Note: the PDK is modified. The flow below ran on IHP SG13G2 with a modified .lib file, in which the cells' delays, pin capacitances and power were randomly rescaled. The results are therefore not those of the original IHP SG13G2. The other PDK files (.lef, .gds, wire RC) are unchanged.

<file path="config.mk">
export PLATFORM = ihp-sg13g2
export DESIGN_NAME = simmem_wreq_emitter
export DESIGN_NICKNAME = d
export VERILOG_FILES = /design/src/rtl/simmem_pkg.sv /design/src/rtl/simmem_wreq_queue.sv /design/src/rtl/simmem_wreq_emitter.sv
export SDC_FILE = /design/constraint.sdc
export NUM_CORES = 1
export LEC_CHECK = 0
export BUFFER_PORTS_ARGS = -buffer_cell sg13g2_buf_2
export CAP_MARGIN = 20
export CELL_PAD_IN_SITES_DETAIL_PLACEMENT = 0
export CELL_PAD_IN_SITES_GLOBAL_PLACEMENT = 1
export CORE_ASPECT_RATIO = 1.5
export CORE_MARGIN = 25
export CORE_UTILIZATION = 50
export CTS_CLUSTER_DIAMETER = 30
export DETAILED_ROUTE_END_ITERATION = 10
export LIB_FILES = /design/modified/sg13g2_stdcell_typ_1p20V_25C.lib
export PLACE_DENSITY = 0.88
export SLEW_MARGIN = 10
export SYNTH_ARGS = -nofsm -noshare
export SYNTH_HDL_FRONTEND = slang
export SYNTH_HIERARCHICAL = 1
export SYNTH_SLANG_ARGS = --single-unit
</file>
<file path="constraint.sdc">
create_clock -name clk_i -period 3.4 [get_ports clk_i]
set_input_delay 0.68 -clock clk_i [delete_from_list [all_inputs] [get_ports clk_i]]
set_output_delay 0.68 -clock clk_i [all_outputs]
set_load 0.01 [all_outputs]
</file>
<file path="src/rtl/simmem_pkg.sv">
// Shared types and constants for the simulated memory controller.
// Adds WReqQueueDepth, the default command queue depth of the write-request emitter.
package simmem_pkg;

    localparam int AddrWidth      = 32;
    localparam int IdWidth        = 4;
    localparam int AxLenWidth     = 5;
    localparam int MaxWBurstLen   = 16;
    localparam int MaxWBurstLenW  = $clog2(MaxWBurstLen);
    localparam int WReqQueueDepth = 8;

    // burst_len is a beat count; 0 means an address-only request
    typedef struct packed {
        logic [IdWidth-1:0]    id;
        logic [AddrWidth-1:0]  addr;
        logic [AxLenWidth-1:0] burst_len;
    } waddr_t;

endpackage

</file>
<file path="src/rtl/simmem_wreq_queue.sv">
// Command queue for the write-request emitter: circular buffer with one write pointer and
// independent address/data read pointers; an entry frees once both read pointers have passed it.
module simmem_wreq_queue
    import simmem_pkg::*;
#(
    parameter int Depth = WReqQueueDepth
) (
    input  logic                  clk,
    input  logic                  rst,
    input  waddr_t                push_cmd,
    input  logic                  push,
    output logic                  ready,
    input  logic                  addr_hs,
    input  logic                  beat_hs,
    output waddr_t                addr_cmd,
    output logic                  addr_occ,
    output logic [AxLenWidth-1:0] addr_beats,
    output logic                  data_occ,
    output logic [AxLenWidth-1:0] data_len,
    output logic                  data_addr_done,
    output logic [AxLenWidth-1:0] data_beats,
    output logic                  data_last,
    output logic                  same_entry
);

    localparam int IdxW = $clog2(Depth);
    localparam int PtrW = IdxW + 1;

    logic [PtrW-1:0]       wpt, apt, dpt;
    logic [PtrW-1:0]       occ_a, occ_d, occ;
    logic [IdxW-1:0]       w_idx, a_idx, d_idx;
    waddr_t                cmd_q   [Depth];
    logic [AxLenWidth-1:0] beats_q [Depth];
    logic [Depth-1:0]      addr_done_q;
    logic                  data_zero;

    assign w_idx = wpt[IdxW-1:0];
    assign a_idx = apt[IdxW-1:0];
    assign d_idx = dpt[IdxW-1:0];

    // Whichever read pointer lags determines how many entries are still held.
    assign occ_a = wpt - apt;
    assign occ_d = wpt - dpt;
    assign occ   = (occ_a > occ_d) ? occ_a : occ_d;
    assign ready = (occ != PtrW'(Depth));

    assign addr_occ       = (apt != wpt);
    assign addr_cmd       = cmd_q[a_idx];
    assign addr_beats     = beats_q[a_idx];
    assign data_occ       = (dpt != wpt);
    assign data_len       = cmd_q[d_idx].burst_len;
    assign data_addr_done = addr_done_q[d_idx];
    assign data_beats     = beats_q[d_idx];
    assign data_last      = (data_beats == data_len - AxLenWidth'(1));
    assign data_zero      = data_occ && (data_len == '0);
    assign same_entry     = (apt == dpt);

    always_ff @(posedge clk) begin
        if (rst) begin
            wpt         <= '0;
            apt         <= '0;
            dpt         <= '0;
            addr_done_q <= '0;
            for (int i = 0; i < Depth; i++) begin
                cmd_q[i]   <= '0;
                beats_q[i] <= '0;
            end
        end else begin
            if (push) begin
                cmd_q[w_idx]       <= push_cmd;
                addr_done_q[w_idx] <= 1'b0;
                beats_q[w_idx]     <= '0;
                wpt                <= wpt + PtrW'(1);
            end
            if (addr_hs) begin
                addr_done_q[a_idx] <= 1'b1;
                apt                <= apt + PtrW'(1);
            end
            // Zero-length entries carry no data, so the data pointer steps over them.
            if (beat_hs) begin
                beats_q[d_idx] <= data_beats + AxLenWidth'(1);
                if (data_last) dpt <= dpt + PtrW'(1);
            end else if (data_zero) begin
                dpt <= dpt + PtrW'(1);
            end
        end
    end

endmodule

</file>
<file path="src/rtl/simmem_wreq_emitter.sv">
// Write-request emitter: drives waddr/wdata with data allowed to lead addresses by a bounded count.
// Defining SIMMEM_WREQ_ADDR_FIRST_EN forces every beat to wait for its address and drops the lead counter.
module simmem_wreq_emitter
    import simmem_pkg::*;
#(
    parameter int Depth            = WReqQueueDepth,
    parameter int MaxDataLeadBeats = 16
) (
    input  logic                                  clk_i,
    input  logic                                  rst_i,
    input  waddr_t                                cmd_i,
    input  logic                                  cmd_valid_i,
    output logic                                  cmd_ready_o,
    output waddr_t                                waddr_o,
    output logic                                  waddr_valid_o,
    input  logic                                  waddr_ready_i,
    output logic                                  wdata_valid_o,
    input  logic                                  wdata_ready_i,
    output logic                                  wdata_last_o,
    output logic [MaxWBurstLenW-1:0]              wdata_beat_idx_o,
    output logic [$clog2(MaxDataLeadBeats+1)-1:0] lead_cnt_o
);

    localparam int LeadW = $clog2(MaxDataLeadBeats + 1);

    logic                  addr_occ, data_occ, data_addr_done, data_last, same_entry;
    logic [AxLenWidth-1:0] addr_beats, data_len, data_beats;
    logic                  beat_ok, addr_hs, beat_hs;

    simmem_wreq_queue #(.Depth(Depth)) u_queue (
        .clk            (clk_i),
        .rst            (rst_i),
        .push_cmd       (cmd_i),
        .push           (cmd_valid_i && cmd_ready_o),
        .ready          (cmd_ready_o),
        .addr_hs        (addr_hs),
        .beat_hs        (beat_hs),
        .addr_cmd       (waddr_o),
        .addr_occ       (addr_occ),
        .addr_beats     (addr_beats),
        .data_occ       (data_occ),
        .data_len       (data_len),
        .data_addr_done (data_addr_done),
        .data_beats     (data_beats),
        .data_last      (data_last),
        .same_entry     (same_entry)
    );

`ifdef SIMMEM_WREQ_ADDR_FIRST_EN
    assign beat_ok    = data_addr_done;
    assign lead_cnt_o = '0;
`else
    localparam logic [LeadW-1:0] LeadMax = LeadW'(MaxDataLeadBeats);

    logic [LeadW-1:0] lead_q, lead_dec, lead_inc;

    assign beat_ok  = data_addr_done || (lead_q < LeadMax);
    assign lead_dec = addr_hs ? LeadW'(addr_beats) : '0;
    // A beat riding alongside its own address counts as following it.
    assign lead_inc = LeadW'(beat_hs && !data_addr_done && !(addr_hs && same_entry));

    always_ff @(posedge clk_i) begin
        if (rst_i) lead_q <= '0;
        else       lead_q <= lead_q - lead_dec + lead_inc;
    end

    assign lead_cnt_o = lead_q;
`endif

    assign waddr_valid_o    = addr_occ;
    assign wdata_valid_o    = data_occ && (data_len != '0) && beat_ok;
    assign wdata_last_o     = wdata_valid_o && data_last;
    assign wdata_beat_idx_o = wdata_valid_o ? data_beats[MaxWBurstLenW-1:0] : '0;
    assign addr_hs          = waddr_valid_o && waddr_ready_i;
    assign beat_hs          = wdata_valid_o && wdata_ready_i;

endmodule

</file>
<file path="ihp-sg13g2_excerpts/config.mk">
# From ihp-sg13g2/config.mk (excerpt)
# A value set with ?= is a default, which the design's own settings replace.
export DONT_USE_CELLS += \
sg13g2_lgcp_1 \
sg13g2_sighold \
sg13g2_slgcp_1 \
sg13g2_dfrbp_2
export CORE_MARGIN ?= 17.5
export PLACE_DENSITY ?= 0.65
export MIN_ROUTING_LAYER    ?= Metal2
export MAX_ROUTING_LAYER    ?= Metal5
</file>
<file path="ihp-sg13g2_excerpts/tech.lef">
# From ihp-sg13g2/lef/sg13g2_tech.lef (excerpt)
LAYER Metal2
  TYPE ROUTING ;
  DIRECTION VERTICAL ;
  PITCH 0.48 ;
  WIDTH 0.20 ;
END Metal2
LAYER Metal3
  TYPE ROUTING ;
  DIRECTION HORIZONTAL ;
  PITCH 0.42 ;
  WIDTH 0.20 ;
END Metal3
LAYER Metal4
  TYPE ROUTING ;
  DIRECTION VERTICAL ;
  PITCH 0.48 ;
  WIDTH 0.20 ;
END Metal4
LAYER Metal5
  TYPE ROUTING ;
  DIRECTION HORIZONTAL ;
  PITCH 0.42 ;
  WIDTH 0.20 ;
END Metal5
# From ihp-sg13g2/lef/sg13g2_stdcell.lef (excerpt)
SITE CoreSite
  CLASS CORE ;
  SIZE 0.48 BY 3.78 ;
END CoreSite
</file>
<file path="ihp-sg13g2_excerpts/setRC.tcl">
# From ihp-sg13g2/setRC.tcl (excerpt)
# kohm/um and pF/um, for estimates until the routed wires are extracted.
set_layer_rc -layer Metal2 -resistance 2.53519E-03 -capacitance 1.69121E-04
set_layer_rc -layer Metal3 -resistance 1.54329E-03 -capacitance 1.82832E-04
set_layer_rc -layer Metal4 -resistance 6.31424E-04 -capacitance 1.66454E-04
set_layer_rc -layer Metal5 -resistance 6.84051E-04 -capacitance 8.57431E-05
set_wire_rc -signal -resistance 2.07259E-03 -capacitance 1.73072E-04
set_wire_rc -clock -resistance 2.48603E-03 -capacitance 1.44812E-04
</file>
<file path="ihp-sg13g2_excerpts/modified/cells.lib">
/* modified .lib (not the original values) */
/* Excerpt of the modified library that the flow read. Cells: for some kinds of gate, the type with
   the most total area after synthesis (run 1). It also covers part of the worst setup path after
   synthesis (run 1). Some of that path's arcs have their delay table, with only the index points
   near the path's slews and loads. The other tables are samples, cut to their first index points.
   Everything else is left out. */
/* /design/modified/sg13g2_stdcell_typ_1p20V_25C.lib (modified) */
library (sg13g2_stdcell_typ_1p20V_25C) {
  delay_model : table_lookup;
  capacitive_load_unit (1,pf);
  leakage_power_unit : "1pW";
  time_unit : "1ns";
  voltage_unit : "1V";
  nom_voltage : 1.2;
  power_lut_template (POWER_7x7ds1) {
    variable_1 : input_transition_time;
    variable_2 : total_output_net_capacitance;
  }
  lu_table_template (TIMING_DELAY_7x7ds1) {
    variable_1 : input_net_transition;
    variable_2 : total_output_net_capacitance;
  }
  power_lut_template (passive_POWER_7x1ds1) {
    variable_1 : input_transition_time;
  }
  cell (sg13g2_a21oi_1) {
    area : 9.072;
    cell_leakage_power : 218.651;
    pin (Y) {
      direction : "output";
      function : "!((A1*A2)+B1)";
      timing () {
        related_pin : "A1";
        timing_sense : negative_unate;
        timing_type : combinational;
        cell_rise (TIMING_DELAY_7x7ds1) {
          index_1 ("0.0186, 0.0966, 0.174");
          index_2 ("0.001, 0.0234, 0.039");
          values ( \
            "0.0304916, 0.116157, 0.174678", \
            "0.0472211, 0.137255, 0.196052", \
            "0.0563788, 0.154994, 0.214539" \
          );
        }
      }
    }
    pin (A1) {
      direction : "input";
      capacitance : 0.0036167;
    }
    pin (A2) {
      direction : "input";
      capacitance : 0.00365939;
    }
    pin (B1) {
      direction : "input";
      capacitance : 0.00345395;
    }
  }
  cell (sg13g2_and2_1) {
    area : 9.072;
    cell_leakage_power : 288.981;
    pin (X) {
      direction : "output";
      function : "(A*B)";
      timing () {
        related_pin : "B";
        timing_sense : positive_unate;
        timing_type : combinational;
        cell_rise (TIMING_DELAY_7x7ds1) {
          index_1 ("0.0186, 0.0966, 0.174");
          index_2 ("0.001, 0.0234");
          values ( \
            "0.071573, 0.141104", \
            "0.1028, 0.173128", \
            "0.124089, 0.195627" \
          );
        }
      }
    }
    pin (A) {
      direction : "input";
      capacitance : 0.00261884;
    }
    pin (B) {
      direction : "input";
      capacitance : 0.0026122;
    }
  }
  cell (sg13g2_buf_1) {
    area : 7.2576;
    cell_leakage_power : 104.801;
    pin (X) {
      direction : "output";
      function : "A";
      timing () {
        related_pin : "A";
        timing_sense : positive_unate;
        timing_type : combinational;
        cell_rise (TIMING_DELAY_7x7ds1) {
          index_1 ("0.0186, 0.0966");
          index_2 ("0.001, 0.0234, 0.039, 0.0648");
          values ( \
            "0.0467188, 0.108396, 0.149358, 0.21697", \
            "0.0779958, 0.140274, 0.181302, 0.248809" \
          );
        }
      }
    }
    pin (A) {
      direction : "input";
      capacitance : 0.00262553;
    }
  }
  cell (sg13g2_dfrbpq_1) {
    area : 48.9888;
    cell_leakage_power : 658.566;
    pin (Q) {
      direction : "output";
      function : "IQ";
      timing () {
        related_pin : "CLK";
        timing_sense : non_unate;
        timing_type : rising_edge;
        cell_fall (TIMING_DELAY_7x7ds1) {
          index_1 ("0.0186, 0.0966");
          index_2 ("0.001, 0.0234, 0.039");
          values ( \
            "0.100285, 0.135927, 0.158425", \
            "0.124731, 0.160454, 0.183042" \
          );
        }
      }
    }
    pin (CLK) {
      direction : "input";
      capacitance : 0.00274198;
      internal_power () {
        rise_power (passive_POWER_7x1ds1) {
          index_1 ("0.0186, 0.0966");
          values ( \
            "0.0100526, 0.00970106" \
          );
        }
      }
    }
    pin (D) {
      direction : "input";
      capacitance : 0.00140542;
    }
    pin (RESET_B) {
      direction : "input";
      capacitance : 0.00503579;
    }
    ff (IQ,IQN) {
      clear : "RESET_B'";
      clocked_on : "CLK";
      next_state : "D";
    }
  }
  cell (sg13g2_inv_1) {
    area : 5.4432;
    cell_leakage_power : 61.7431;
    pin (Y) {
      direction : "output";
      function : "!(A)";
      timing () {
        related_pin : "A";
        timing_sense : negative_unate;
        timing_type : combinational;
        cell_rise (TIMING_DELAY_7x7ds1) {
          index_1 ("0.0186, 0.0966");
          index_2 ("0.001, 0.0234, 0.039");
          values ( \
            "0.0152179, 0.0628237, 0.0948214", \
            "0.0294767, 0.0942605, 0.127533" \
          );
        }
      }
    }
    pin (A) {
      direction : "input";
      capacitance : 0.00398576;
    }
  }
  cell (sg13g2_mux4_1) {
    area : 38.1024;
    cell_leakage_power : 711.412;
    pin (X) {
      direction : "output";
      function : "(A0*(!S0*!S1))+(A1*(S0*!S1))+(A2*(!S0*S1))+(A3*(S0*S1))";
      timing () {
        related_pin : "A0";
        timing_sense : positive_unate;
        timing_type : combinational;
        cell_rise (TIMING_DELAY_7x7ds1) {
          index_1 ("0.0186, 0.0966, 0.174");
          index_2 ("0.001, 0.0234, 0.039");
          values ( \
            "0.0838707, 0.132477, 0.159907", \
            "0.103972, 0.15266, 0.180101", \
            "0.120782, 0.170048, 0.197502" \
          );
        }
      }
      internal_power () {
        related_pin : "S1";
        rise_power (POWER_7x7ds1) {
          index_1 ("0.0186, 0.0966, 0.174");
          index_2 ("0.001, 0.0234");
          values ( \
            "0.00728774, 0.00758096", \
            "0.00757527, 0.00793042", \
            "0.00784178, 0.0081104" \
          );
        }
      }
    }
    pin (A0) {
      direction : "input";
      capacitance : 0.00353365;
    }
    pin (A1) {
      direction : "input";
      capacitance : 0.00350487;
    }
    pin (A2) {
      direction : "input";
      capacitance : 0.00353193;
    }
    pin (A3) {
      direction : "input";
      capacitance : 0.00361037;
    }
    pin (S0) {
      direction : "input";
      capacitance : 0.010476;
    }
    pin (S1) {
      direction : "input";
      capacitance : 0.00637292;
    }
  }
  cell (sg13g2_nand2_1) {
    area : 7.2576;
    cell_leakage_power : 82.0581;
    pin (Y) {
      direction : "output";
      function : "!(A*B)";
      timing () {
        related_pin : "B";
        timing_sense : negative_unate;
        timing_type : combinational;
        cell_fall (TIMING_DELAY_7x7ds1) {
          index_1 ("0.0186, 0.0966");
          index_2 ("0.001, 0.0234");
          values ( \
            "0.0273475, 0.0999765", \
            "0.0465616, 0.128747" \
          );
        }
      }
      internal_power () {
        related_pin : "B";
        rise_power (POWER_7x7ds1) {
          index_1 ("0.0186, 0.0966, 0.174");
          index_2 ("0.001, 0.0234, 0.039");
          values ( \
            "0.00157288, 0.00169185, 0.00167195", \
            "0.00144987, 0.00158208, 0.00158627", \
            "0.00154368, 0.00153236, 0.00156228" \
          );
        }
      }
    }
    pin (A) {
      direction : "input";
      capacitance : 0.0040403;
    }
    pin (B) {
      direction : "input";
      capacitance : 0.00416937;
    }
  }
  cell (sg13g2_nor2_1) {
    area : 7.2576;
    cell_leakage_power : 173.31;
    pin (Y) {
      direction : "output";
      function : "!(A+B)";
    }
    pin (A) {
      direction : "input";
      capacitance : 0.00310149;
    }
    pin (B) {
      direction : "input";
      capacitance : 0.00297744;
    }
  }
  cell (sg13g2_nor2b_1) {
    area : 9.072;
    pin (Y) {
      direction : "output";
      function : "!(A+!B_N)";
      timing () {
        related_pin : "B_N";
        timing_sense : positive_unate;
        timing_type : combinational;
        cell_rise (TIMING_DELAY_7x7ds1) {
          index_1 ("0.0186, 0.0966, 0.174");
          index_2 ("0.001, 0.0234");
          values ( \
            "0.0797986, 0.225551", \
            "0.117026, 0.263053", \
            "0.140958, 0.287186" \
          );
        }
      }
    }
    pin (A) {
      direction : "input";
      capacitance : 0.00298195;
    }
    pin (B_N) {
      direction : "input";
      capacitance : 0.00231125;
    }
  }
  cell (sg13g2_o21ai_1) {
    area : 9.072;
    cell_leakage_power : 182.362;
    pin (Y) {
      direction : "output";
      function : "!((A1+A2)*B1)";
      timing () {
        related_pin : "A1";
        timing_sense : negative_unate;
        timing_type : combinational;
        cell_rise (TIMING_DELAY_7x7ds1) {
          index_1 ("0.0186, 0.0966, 0.174");
          index_2 ("0.001, 0.0234, 0.039");
          values ( \
            "0.051468, 0.172193, 0.254858", \
            "0.0734182, 0.197145, 0.280027", \
            "0.0876907, 0.218499, 0.301685" \
          );
        }
      }
    }
    pin (A1) {
      direction : "input";
      capacitance : 0.00377614;
    }
    pin (A2) {
      direction : "input";
      capacitance : 0.00374147;
    }
    pin (B1) {
      direction : "input";
      capacitance : 0.00359479;
    }
  }
  cell (sg13g2_or2_1) {
    area : 9.072;
    cell_leakage_power : 172.343;
    pin (X) {
      direction : "output";
      function : "(A+B)";
    }
    pin (A) {
      direction : "input";
      capacitance : 0.00266625;
    }
    pin (B) {
      direction : "input";
      capacitance : 0.00248089;
    }
  }
  cell (sg13g2_or4_1) {
    area : 14.5152;
    pin (X) {
      direction : "output";
      function : "(A+B+C+D)";
      timing () {
        related_pin : "C";
        timing_sense : positive_unate;
        timing_type : combinational;
        cell_fall (TIMING_DELAY_7x7ds1) {
          index_1 ("0.0186, 0.0966");
          index_2 ("0.001, 0.0234");
          values ( \
            "0.181199, 0.275636", \
            "0.209133, 0.304266" \
          );
        }
      }
    }
    pin (A) {
      direction : "input";
      capacitance : 0.00279488;
    }
    pin (B) {
      direction : "input";
      capacitance : 0.00269692;
    }
    pin (C) {
      direction : "input";
      capacitance : 0.00266154;
    }
    pin (D) {
      direction : "input";
      capacitance : 0.00257287;
    }
  }
  cell (sg13g2_tiehi) {
    area : 7.2576;
    cell_leakage_power : 119.036;
    pin (L_HI) {
      direction : "output";
      function : "1";
    }
  }
  cell (sg13g2_xnor2_1) {
    area : 14.5152;
    cell_leakage_power : 292.15;
    pin (Y) {
      direction : "output";
      function : "!(A^B)";
      timing () {
        related_pin : "A";
        timing_sense : non_unate;
        timing_type : combinational;
        cell_rise (TIMING_DELAY_7x7ds1) {
          index_1 ("0.0186, 0.0966, 0.174");
          index_2 ("0.001, 0.0234, 0.039");
          values ( \
            "0.0511323, 0.17523, 0.259766", \
            "0.0770215, 0.205468, 0.290346", \
            "0.0931044, 0.231585, 0.317196" \
          );
        }
      }
    }
    pin (A) {
      direction : "input";
      capacitance : 0.00545314;
    }
    pin (B) {
      direction : "input";
      capacitance : 0.00493566;
    }
  }
}
</file>
Results with the modified .lib:
Cells and area after synthesis (run 1), for the excerpt's cell types.
Cells by type: dfrbpq_1 (number 399, area of all instances 19546.5 um^2); mux4_1 (number 113, area of all instances 4305.6 um^2); nand2_1 (number 484, area of all instances 3512.7 um^2); a21oi_1 (number 233, area of all instances 2113.8 um^2); buf_1 (number 185, area of all instances 1342.7 um^2); inv_1 (number 132, area of all instances 718.5 um^2); o21ai_1 (number 56, area of all instances 508.0 um^2); xnor2_1 (number 20, area of all instances 290.3 um^2); nor2_1 (number 34, area of all instances 246.8 um^2); nor2b_1 (number 27, area of all instances 244.9 um^2); and2_1 (number 15, area of all instances 136.1 um^2); or2_1 (number 9, area of all instances 81.6 um^2); or4_1 (number 1, area of all instances 14.5 um^2); tiehi (number 2, area of all instances 14.5 um^2); types not in the excerpt (25) (number 313, area of all instances 4019.4 um^2); total (number 2023, area of all instances 37095.9 um^2).

Worst setup path after synthesis (run 1), arc by arc. Ideal clock, no wire load.

Path type: register to register. Launch clock arrival: 0.0000 ns.

Arcs: dfrbpq_1 (pins CLK -> Q, edges rise -> fall, input transition 0.0000 ns, fanout 1, output load 0.0030 pF, cell delay 0.0976 ns); buf_2 (pins A -> X, edges fall -> fall, input transition 0.0131 ns, fanout 6, output load 0.0174 pF, cell delay 0.0756 ns); buf_2 (pins A -> X, edges fall -> fall, input transition 0.0369 ns, fanout 10, output load 0.0375 pF, cell delay 0.1117 ns); nor2_1 (pins B -> Y, edges fall -> rise, input transition 0.0646 ns, fanout 5, output load 0.0184 pF, cell delay 0.1745 ns); nor4_1 (pins D -> Y, edges rise -> fall, input transition 0.1886 ns, fanout 1, output load 0.0026 pF, cell delay 0.0814 ns); or4_1 (pins C -> X, edges fall -> fall, input transition 0.0590 ns, fanout 2, output load 0.0076 pF, cell delay 0.2236 ns); nand3_1 (pins C -> Y, edges fall -> rise, input transition 0.0619 ns, fanout 1, output load 0.0037 pF, cell delay 0.0444 ns); a21oi_1 (pins A2 -> Y, edges rise -> fall, input transition 0.0376 ns, fanout 2, output load 0.0067 pF, cell delay 0.0490 ns); nand2b_1 (pins A_N -> Y, edges fall -> fall, input transition 0.0495 ns, fanout 1, output load 0.0036 pF, cell delay 0.0677 ns); a21oi_1 (pins A1 -> Y, edges fall -> rise, input transition 0.0378 ns, fanout 2, output load 0.0127 pF, cell delay 0.0798 ns); and2_1 (pins B -> X, edges rise -> rise, input transition 0.0854 ns, fanout 1, output load 0.0027 pF, cell delay 0.1035 ns); buf_1 (pins A -> X, edges rise -> rise, input transition 0.0269 ns, fanout 7, output load 0.0286 pF, cell delay 0.1254 ns); nor2b_1 (pins B_N -> Y, edges rise -> rise, input transition 0.1171 ns, fanout 1, output load 0.0027 pF, cell delay 0.1342 ns); buf_1 (pins A -> X, edges rise -> rise, input transition 0.0561 ns, fanout 5, output load 0.0171 pF, cell delay 0.1063 ns); and2_1 (pins B -> X, edges rise -> rise, input transition 0.0744 ns, fanout 1, output load 0.0027 pF, cell delay 0.0991 ns); buf_1 (pins A -> X, edges rise -> rise, input transition 0.0316 ns, fanout 5, output load 0.0167 pF, cell delay 0.0952 ns); buf_2 (pins A -> X, edges rise -> rise, input transition 0.0726 ns, fanout 10, output load 0.0433 pF, cell delay 0.1387 ns); nand2_1 (pins B -> Y, edges rise -> fall, input transition 0.0920 ns, fanout 1, output load 0.0036 pF, cell delay 0.0551 ns); a21oi_1 (pins A1 -> Y, edges fall -> rise, input transition 0.0412 ns, fanout 1, output load 0.0014 pF, cell delay 0.0369 ns).

Arrival time: 1.8997 ns. Required time: 3.3216 ns. Path slack: 1.4219 ns.

Results with the modified .lib:
==> results.ini, run 1 <==
[final_layout]
areaGrowthSynthToFinish_pct=25.10
drive_gt1_frac=0.1116
final_cells=2671
insertedDiodeCount=0
nets=2648
fin_util=0.6364
final_area_mm2=0.04641

[floorplanning]
die_y_um=383.6
coreArea_mm2=0.07293
num_rows=87
n_tap_cell=0
die_width_um=272.4
start_util=0.5087
num_io_pins=100
dieArea_mm2=0.1045

[setup_path]
reg2reg_from=u_queue/wpt[1]
path_cells=buf_1, nor2_1, nor4_1, or4_1, nand3_1, a21oi_1, nand2b_1, a21oi_1, and2_1, nand2_1, nor2_1, buf_2, buf_1, nand2_1, a21oi_1
r2r_end=u_queue/cmd_q[7][40]
rrSetupSlack_ps=780
crit_type=reg2reg
critPathArrivalTime_ps=2850
crit_path_end_kind=register
max_stage_delay_ps=390
required_ps=3630
start_kind=register
worst-path-max-fanout=8
reg2reg_depth=15
cp_slowest_cell=nor2_1
cp_common_cell=a21oi_1

[placed_design]
io_buffers=99
place_inst=2496
preCtsSetupSlack_ps=798.4
placed_area_mm2=0.04050
hpwl_um=57960
routabilityCongestion=0.5204

[clock_tree]
clockBufferDepth=3
clk_latency_ps=320
postCtsSetupBuffers=0
hold_buffers=0
clockRootBuffer=buf_16
cts_tree=done
htreeDepth=4
clk_pin_slew_ps=20
cts_buffers=104
post_cts_resize_count=0
clock_sinks=399

[timing]
holdWs_ps=191.3
drv_fanout=1
setup_viol=0
fin_ws_ps=782.0
rsz0062_at_grt=false
finalCriticalPeriod_ps=2618
slew_headroom=0.7860
fin_tns_setup_ps=0
final_max_slew_viol_count=0
clock.fmax_mhz=382.0
tightestPinTransition_ps=536.6
fin_crit_sh=0.7700
hold_viol_final=0
skew_ps=12.62

[worst_hold_path]
min_to=u_queue/addr_done_q[2]
hold_depth=2
min-delay-start=u_queue/addr_done_q[2]
hp-class=reg2reg

[outcome]
failed_checks=fanout limit
status=finished, violations left

[drt]
via_per_inst=6.056
drt_iter0_drc=1022
antenna_left=0
detail_route.wl_per_cell_um=29.53
firstDrtPassIters=5
vias=16180
drc=0
wl_um=78890

[synth]
ys_seq_area_frac=0.5269
synth_comb_area_leader=multiplexers
synth_area_per_cell_um2=18.34
synth-compound-area-share=0.1102
post_synth_and_or_nand_nor_area_fraction=0.1336
syn_area_mm2=0.03710
muxShareOfSynthArea=0.1460
synth_cell_types=39
ys_warn_count=4
synth-seq-cells=399
synthesis.instances=2023
synth_xor_area_frac=0.01330

[power]
comb_power_share=0.142
clockPowerShare=0.516
vdd_drop_max_v=0.009524
sw_frac_of_total=0.2006
seq_power_share=0.342
internal_power_mw=14.95
powerDensity_mw_per_mm2=403.2
total_power_mw=18.71
p_leak_nw=3565
p_switching_mw=3.754

[global_routing]
track_usage=0.09827
first_global_vias=16150
antenna_found_initial=0
grt_pass1_wl_um=120200
grt_max_degree=17
grt_overflow=0

[run]
maxCapViolCount=0

logic make-up (layout without fill, tap and decap cells):
kind of cell | after synthesis | count (layout)
compound gates | 423 | 423
other cells | 2 | 399
flops | 399 | 399
mux | 174 | 174
simple gates | 635 | 635
xor+xnor | 34 | 34
buf+inv | 356 | 607
cell usage after synthesis:
master    count  share of area
nand4_1       5         0.0015
or2_1         9         0.0022
mux2_1       59          0.029
xor2_1       14         0.0055
nor4_1        4         0.0012
inv_1       132          0.019
buf_16        1         0.0012
buf_8         7         0.0045
a21oi_1     233          0.057
o21ai_1      56          0.014
and3_2        1        0.00034
or4_1         1        0.00039
tiehi         2        0.00039
buf_2        26         0.0064
a21o_1        1        0.00034
mux2_2        2         0.0011
and2_1       15         0.0037
buf_4         5         0.0020
nor4_2        2         0.0012
dfrbpq_1    399           0.53
nor2b_2       1        0.00034
nor2b_1      27         0.0066
nor3_1        5         0.0012
nor3_2        3         0.0013
xnor2_1      20         0.0078
nand2b_2      1        0.00039
a22oi_1     130          0.038
nand2_1     484          0.095
nand3_1      10         0.0024
nand2_2       1        0.00029
a221oi_1      3         0.0012
nand2b_1     17         0.0042
and3_1       10         0.0034
buf_1       185          0.036
or3_1         1        0.00034
nand3b_1      3         0.0010
or2_2         1        0.00029
nor2_1       34         0.0067
mux4_1      113           0.12
cell type report:
type                    instances  area (um2)
tie cells                     399        2896
repair buffers                300        2379
clock inverters                15       137.9
flip-flops and latches        399       19550
inverters                     132       718.5
fillers                      3494       26510
multi-input cells            1266       14960
clock buffers                 160        5777
layout by cell type, fill, tap and decap left out, types with 9 or more instances in the layout:
cell type and n:
mux2_1 59, dfrbpq_1 399, o21ai_1 56, buf_2 130, and2_1 15, buf_1 189, buf_16 113, xor2_1 14
tiehi 399, or2_1 9, nor2b_1 27, nand2b_1 17, and3_1 10, buf_4 20, nand2_1 484, mux4_1 113
nor2_1 34, inv_1 132, a21oi_1 233, a22oi_1 130, xnor2_1 20, nand3_1 10
worst max path at each step:
stage | start | to | slack [ps]
5_1_grt | u_queue/wpt[1] | u_queue/cmd_q[7][40] | 570
4_1_cts | u_queue/wpt[1] | u_queue/cmd_q[7][40] | 780
2_1_floorplan | u_queue/wpt[1] | u_queue/cmd_q[0][0] | 1420
3_3_place_gp | u_queue/wpt[1] | u_queue/cmd_q[1][4] | 920
3_5_place_dp | u_queue/wpt[1] | u_queue/cmd_q[7][3] | 800
6_report | u_queue/wpt[1] | u_queue/cmd_q[7][40] | 780
flip-flops by register name (all words and copies together) (netlist names), named ones only:
register,flops
u_queue/wpt,4
u_queue/beats_q,40
u_queue/apt,4
lead_cnt_o,5
u_queue/addr_done_q,8
u_queue/cmd_q,328
u_queue/dpt,4
worst max-delay path, delay by kind of cell (launching register included):
family,cells,cell delay [ps]
DFF,1,160
and+or+nand+nor,9,1550
buffers and inverters,3,660
AOI/OAI and AO/OA,3,170
routing by layer:
| metal | vias to the layer above | track usage | wire [um] |
|---|---|---|---|
| Metal2 | 7549 | 0.2631 | 43860 |
| Metal1 | 8162 | - | - |
| Metal3 | 463 | 0.1393 | 31670 |
| Metal4 | 2 | 0.002317 | 3356 |
| Metal5 | - | 0 | 1 |
power groups by stage:
stage	Combinational (mW)	Clock (mW)	Sequential, mW
CTS	2.67	9.66	6.41
finish	2.66	9.65	6.41
global route	2.88	9.87	6.43
detailed placement	2.65	0	6.44
global placement	2.62	0	6.43
floorplan	2.01	0	6.37
(Power assumes the default switching activity.)
==> run 2: changes to the inputs <==
==> constraint.sdc (replaced) <==
create_clock -name clk_i -period 2.7 [get_ports clk_i]
set_input_delay 0.54 -clock clk_i [delete_from_list [all_inputs] [get_ports clk_i]]
set_output_delay 0.54 -clock clk_i [all_outputs]
set_load 0.01 [all_outputs]
Results with the modified .lib:
==> run 2 against run 1 <==
The run still ends with fanout limit unresolved. Global-route usage rose by 0.27 points. Largest power group unchanged. Setup slack worse by 550 ps. Count of clock-buffer cells in the layout increased by 4. Design area grew 0.60%. Clock power increased by 27%. Routed wire length up 3.1%.
==> results.ini, run 2 (synthesis results as in run 1) <==
[floorplanning]
num_rows=87
die_width_um=272.4
coreArea_mm2=0.07293
dieArea_mm2=0.1045
n_tap_cell=0
start_util=0.5087
die_y_um=383.6
num_io_pins=100

[outcome]
failed_checks=fanout limit
status=finished, violations left

[setup_path]
path_delay_family=buffers and inverters
required_ps=2160
cp_slowest_cell=buf_1
crit_type=reg2out
worst-path-max-fanout=7
path_buf_inv=3
start_kind=register
max_stage_delay_ps=350
path_cells=buf_1, buf_1, mux4_1, mux2_1, nor2b_1, mux2_1, a221oi_1, nor2b_1, and2_1, buf_2
critPathArrivalTime_ps=1930
crit_path_end_kind=output port

[placed_design]
place_inst=2513
io_buffers=99
hpwl_um=59480
routabilityCongestion=0.5078

[global_routing]
antenna_found_initial=0
grt_overflow=0
grt_pass1_wl_um=122400
track_usage=0.1010
first_global_vias=16400
grt_max_degree=17

[timing]
fin_tns_setup_ps=0
final_max_slew_viol_count=0
finalCriticalPeriod_ps=2466
skew_ps=19.73
drv_fanout=1
tightestPinTransition_ps=610.6
hold_viol_final=0
rsz0062_at_grt=false
clock.fmax_mhz=405.5
fin_crit_sh=0.9134
setup_viol=0
slew_headroom=0.7565

[power]
powerDensity_mw_per_mm2=508.8
vdd_drop_max_v=0.009861
p_leak_nw=3531

[final_layout]
reg.largest.list=u_queue/cmd_q (328), u_queue/beats_q (40), u_queue/addr_done_q (8)
largest-register=u_queue/cmd_q
final-seq-area_mm2=0.01955
areaGrowthSynthToFinish_pct=25.86
layout_commonest_cell=nand2_1
final_cells=2696
drive_gt1_frac=0.1191
insertedDiodeCount=0
nets=2669
largest_reg_flops=328
final_cell_mix=484 x nand2_1, 399 x dfrbpq_1, 399 x tiehi
multiInputGateArea_mm2=0.01496
n_fill_cell=3467

[drt]
antenna_left=0
metal4_length_um=3640
firstDrtPassIters=4
wl_um=81340
detail_route.wl_per_cell_um=30.17
wl_metal2_um=44530
routed-wl-metal3_um=33130
vias=16480
drc=0
drt_iter0_drc=1018
via_per_inst=6.114

[worst_hold_path]
hp-class=reg2reg

[clock_tree]
htreeDepth=4
clk_pin_slew_ps=20
clk_latency_ps=330
hold_buffers=0
clockRootBuffer=buf_16
cts_tree=done
post_cts_resize_count=0
clockBufferDepth=3
cts_buffers=108
postCtsSetupBuffers=0
clock_sinks=399

[run]
maxCapViolCount=0

run 2: changes by cell type in the layout (fill, tap and decap cells not counted), sizes merged:
cell | previous run | this run
buf | 460 | 481
inv | 147 | 151
run 2: worst min-delay path: stages, from the launching register on:
cell and delay [ps]:
dfrbpq_1 110, nand2_1 30, a21oi_1 30
run 2: area by class of cell:
cell class                 instances  area share
clock buffer                     164      0.1254
clock inverter                    19    0.003342
multi-input combinational       1266      0.3204
timing repair buffer             317     0.05487
tie                              399     0.06202
inverter                         132     0.01539
sequential                       399      0.4186
run 2: layer usage:
layer   up-vias  GRT usage  part of all wire
Metal1     8224          -                 -
Metal2     7774     0.2631              0.55
Metal3      483     0.1477              0.41
Metal4        2   0.004105             0.045
Metal5        -          0           0.00047
run 2: power by group:
group / switching, mW / internal, mW
sequential: 0.233 / 7.84
combinational: 1.88 / 1.52
clock: 2.66 / 9.62
run 2: stage by stage:
step	hold slack, ps	power, mW	setup WS [ps]	utilization	instance area [um2]
6_report	195.1	23.76	233.7	0.6403	46690
5_1_grt	202.6	24.35	16.78	0.6403	46690
4_1_cts	195.6	23.77	177.6	0.6403	46690
3_5_place_dp	191.9	11.49	290.1	0.5578	40680
3_3_place_gp	188.2	11.42	380.2	0.5578	40680
2_1_floorplan	176.2	10.55	721.9	-	39980
run 2: path summary, 6_finish.rpt:
path	from	to	slack [ps]	cells after the start
max	register	wdata_last_o	230	10
min	u_queue/cmd_q[6][18]	u_queue/cmd_q[6][18]	200	2
max reg2reg	u_queue/apt[1]	u_queue/cmd_q[0][27]	240	16
min reg2reg	u_queue/cmd_q[6][18]	u_queue/cmd_q[6][18]	200	2
==> run 3: changes to the inputs <==
--- a/config.mk
+++ b/config.mk
@@ -15,9 +15,8 @@
 export CTS_CLUSTER_DIAMETER = 30
 export DETAILED_ROUTE_END_ITERATION = 10
 export LIB_FILES = /design/modified/sg13g2_stdcell_typ_1p20V_25C.lib
-export PLACE_DENSITY = 0.88
+export PLACE_DENSITY = 0.87
 export SLEW_MARGIN = 10
 export SYNTH_ARGS = -nofsm -noshare
 export SYNTH_HDL_FRONTEND = slang
-export SYNTH_HIERARCHICAL = 1
 export SYNTH_SLANG_ARGS = --single-unit
Results with the modified .lib:
==> run 3 against run 2 <==
The flow still finishes with violations (fanout limit). Hold slack improved by 5.0 ps. First-iteration DRC count up 33%. Critical path type unchanged. Routed wire length is 11% higher. Sequential share of layout area shrank 2.4 points. Die area is 7.9% higher. Synthesized cell count is 12% higher. Largest power group unchanged. Count of clock-buffer cells in the layout is 2 lower.
==> results.ini, run 3 <==
[timing]
tightestPinTransition_ps=832.1
finalCriticalPeriod_ps=2441
clock.fmax_mhz=409.7
rsz0062_at_grt=false
skew_ps=9.377
final_max_slew_viol_count=0
setup_viol=0
slew_headroom=0.6682
holdWs_ps=200.2
hold_viol_final=0
fin_tns_setup_ps=0
fin_crit_sh=0.9040
fin_ws_ps=259.2
drv_fanout=1

[worst_hold_path]
hold_depth=2
hp-class=reg2reg
min_to=u_queue.cmd_q[3][36]
min-delay-start=u_queue.cmd_q[3][36]

[power]
comb_power_share=0.187
vdd_drop_max_v=0.009841
seq_power_share=0.320
p_switching_mw=5.810
sw_frac_of_total=0.2324
p_leak_nw=4032
internal_power_mw=19.18
powerDensity_mw_per_mm2=504.6
clockPowerShare=0.493

[setup_path]
reg2reg_depth=14
reg2reg_from=u_queue.dpt[0]
path_buf_inv=3
cp_common_cell=buf_2
worst-path-stages=8
crit_path_end_kind=output port
r2r_end=u_queue.cmd_q[3][25]
path_cells=buf_2, mux4_1, mux2_1, nand3b_1, nand2b_1, inv_2, and4_1, buf_2
cp_slowest_cell=dfrbpq_1
critPathArrivalTime_ps=1900
path_delay_family=simple AND/OR/NAND/NOR gates
rrSetupSlack_ps=430
required_ps=2160
max_stage_delay_ps=310
start_kind=register
crit_type=reg2out
worst-path-max-fanout=8

[drt]
firstDrtPassIters=5
detail_route.wl_per_cell_um=30.43
vias=19250
drc=0
wl_um=90560
antenna_left=0
via_per_inst=6.468
drt_iter0_drc=1357

[synth]
synth_top_area_share=0.4814
ys.flop_type=dfrbpq_1
synth_xor_area_frac=0.01251
post_synth_and_or_nand_nor_area_fraction=0.1456
synth-compound-area-share=0.09679
synthesis.instances=2275
yosys.area.top_type=dfrbpq_1
synth_common_cells=401 x o21ai_1, 399 x dfrbpq_1, 344 x inv_1
synth_comb_area_leader=simple AND/OR/NAND/NOR gates
synth-seq-cells=399
ys_warn_count=1
synth_area_per_cell_um2=17.85
yosysMostFrequentCell=o21ai_1
syn_area_mm2=0.04060
synth_area_leaders=dfrbpq_1 48%, mux4_1 11%, nand4_1 9.2%, o21ai_1 9.0%, inv_1 4.6%
ys_seq_area_frac=0.4814
synth_cell_types=39
muxShareOfSynthArea=0.1360

[global_routing]
grt_overflow=0
track_usage=0.1038
grt_max_degree=17
grt_pass1_wl_um=138600
first_global_vias=18950
antenna_found_initial=0

[floorplanning]
die_y_um=399.0
start_util=0.5091
die_width_um=282.7
dieArea_mm2=0.1128
coreArea_mm2=0.07975
num_rows=91
n_tap_cell=0
num_io_pins=100

[clock_tree]
clockBufferDepth=3
clock_sinks=399
cts_tree=done
htreeDepth=4
clockRootBuffer=buf_16
clk_latency_ps=320
cts_buffers=111
post_cts_resize_count=0
clk_pin_slew_ps=20
postCtsSetupBuffers=0
hold_buffers=0

[placed_design]
place_inst=2793
io_buffers=99
hpwl_um=66600
preCtsSetupSlack_ps=415.3
routabilityCongestion=0.4895

[run]
maxCapViolCount=0

[final_layout]
n_fill_cell=3847
largest_reg_flops=328
fin_util=0.6212
insertedDiodeCount=0
areaGrowthSynthToFinish_pct=22.01
final_cells=2976
reg.largest.list=u_queue.cmd_q (328), u_queue.beats_q (40), u_queue.addr_done_q (8)
largest-register=u_queue.cmd_q
nets=2952
final_cell_mix=401 x o21ai_1, 399 x dfrbpq_1, 399 x tiehi
drive_gt1_frac=0.1142
layout_commonest_cell=o21ai_1

[outcome]
failed_checks=fanout limit
status=finished, violations left

==> run 3: cell type report <==
cell class | instances | area, um2 | share of cell area
inverter | 346 | 1891 | 0.03816
clock buffer | 162 | 5837 | 0.1178
sequential | 399 | 19550 | 0.3946
clock inverter | 21 | 181.4 | 0.003662
timing repair buffer | 407 | 3317 | 0.06695
multi-input combinational | 1242 | 15870 | 0.3204
tie | 399 | 2896 | 0.05845
==> run 3: through the flow <==
step,power [mW],cell area (um2)
detailed placement,12.62,43520
CTS,24.97,49540
global route,25.67,49540
global placement,12.56,43520
floorplan,12.34,43490
finish,25.00,49540
==> run 3: worst min-delay path, cell delays in order, from the launching register on <==
cell and delay (ps):
dfrbpq_1 120, inv_1 20, o21ai_1 40
==> run 3: kinds of logic after synthesis <==
group / count (synthesis)
flip-flops: 399
XOR/XNOR: 35
buffers and inverters: 633
multiplexers: 180
AO/OA/AOI/OAI: 428
other: 1
AND/OR/NAND/NOR: 599
==> run 3: how the worst max path moves through the flow <==
stage	slack, ps	startpoint	endpoint
detailed placement	420	rst_i	u_queue.cmd_q[7][14]
global placement	450	rst_i	u_queue.cmd_q[7][12]
global route	100	register	wdata_last_o
floorplan	820	register	waddr_o[0]
CTS	180	register	wdata_last_o
finish	260	register	wdata_last_o
==> run 3: per-layer routing <==
metal	track usage	vias to the layer above	routed length (um)
Metal5	0	-	11
Metal4	0.007793	6	5817
Metal3	0.1465	803	36080
Metal2	0.2751	9106	48650
Metal1	-	9335	-
==> run 3: power by group through the flow <==
stage / clock network, mW / logic [mW] / registers [mW]
after floorplan: 0 / 4.40 / 7.94
after global placement: 0 / 4.54 / 8.02
after detailed placement: 0 / 4.59 / 8.04
after CTS: 12.3 / 4.63 / 7.99
after global routing: 12.6 / 5.02 / 8.02
final: 12.3 / 4.68 / 7.99
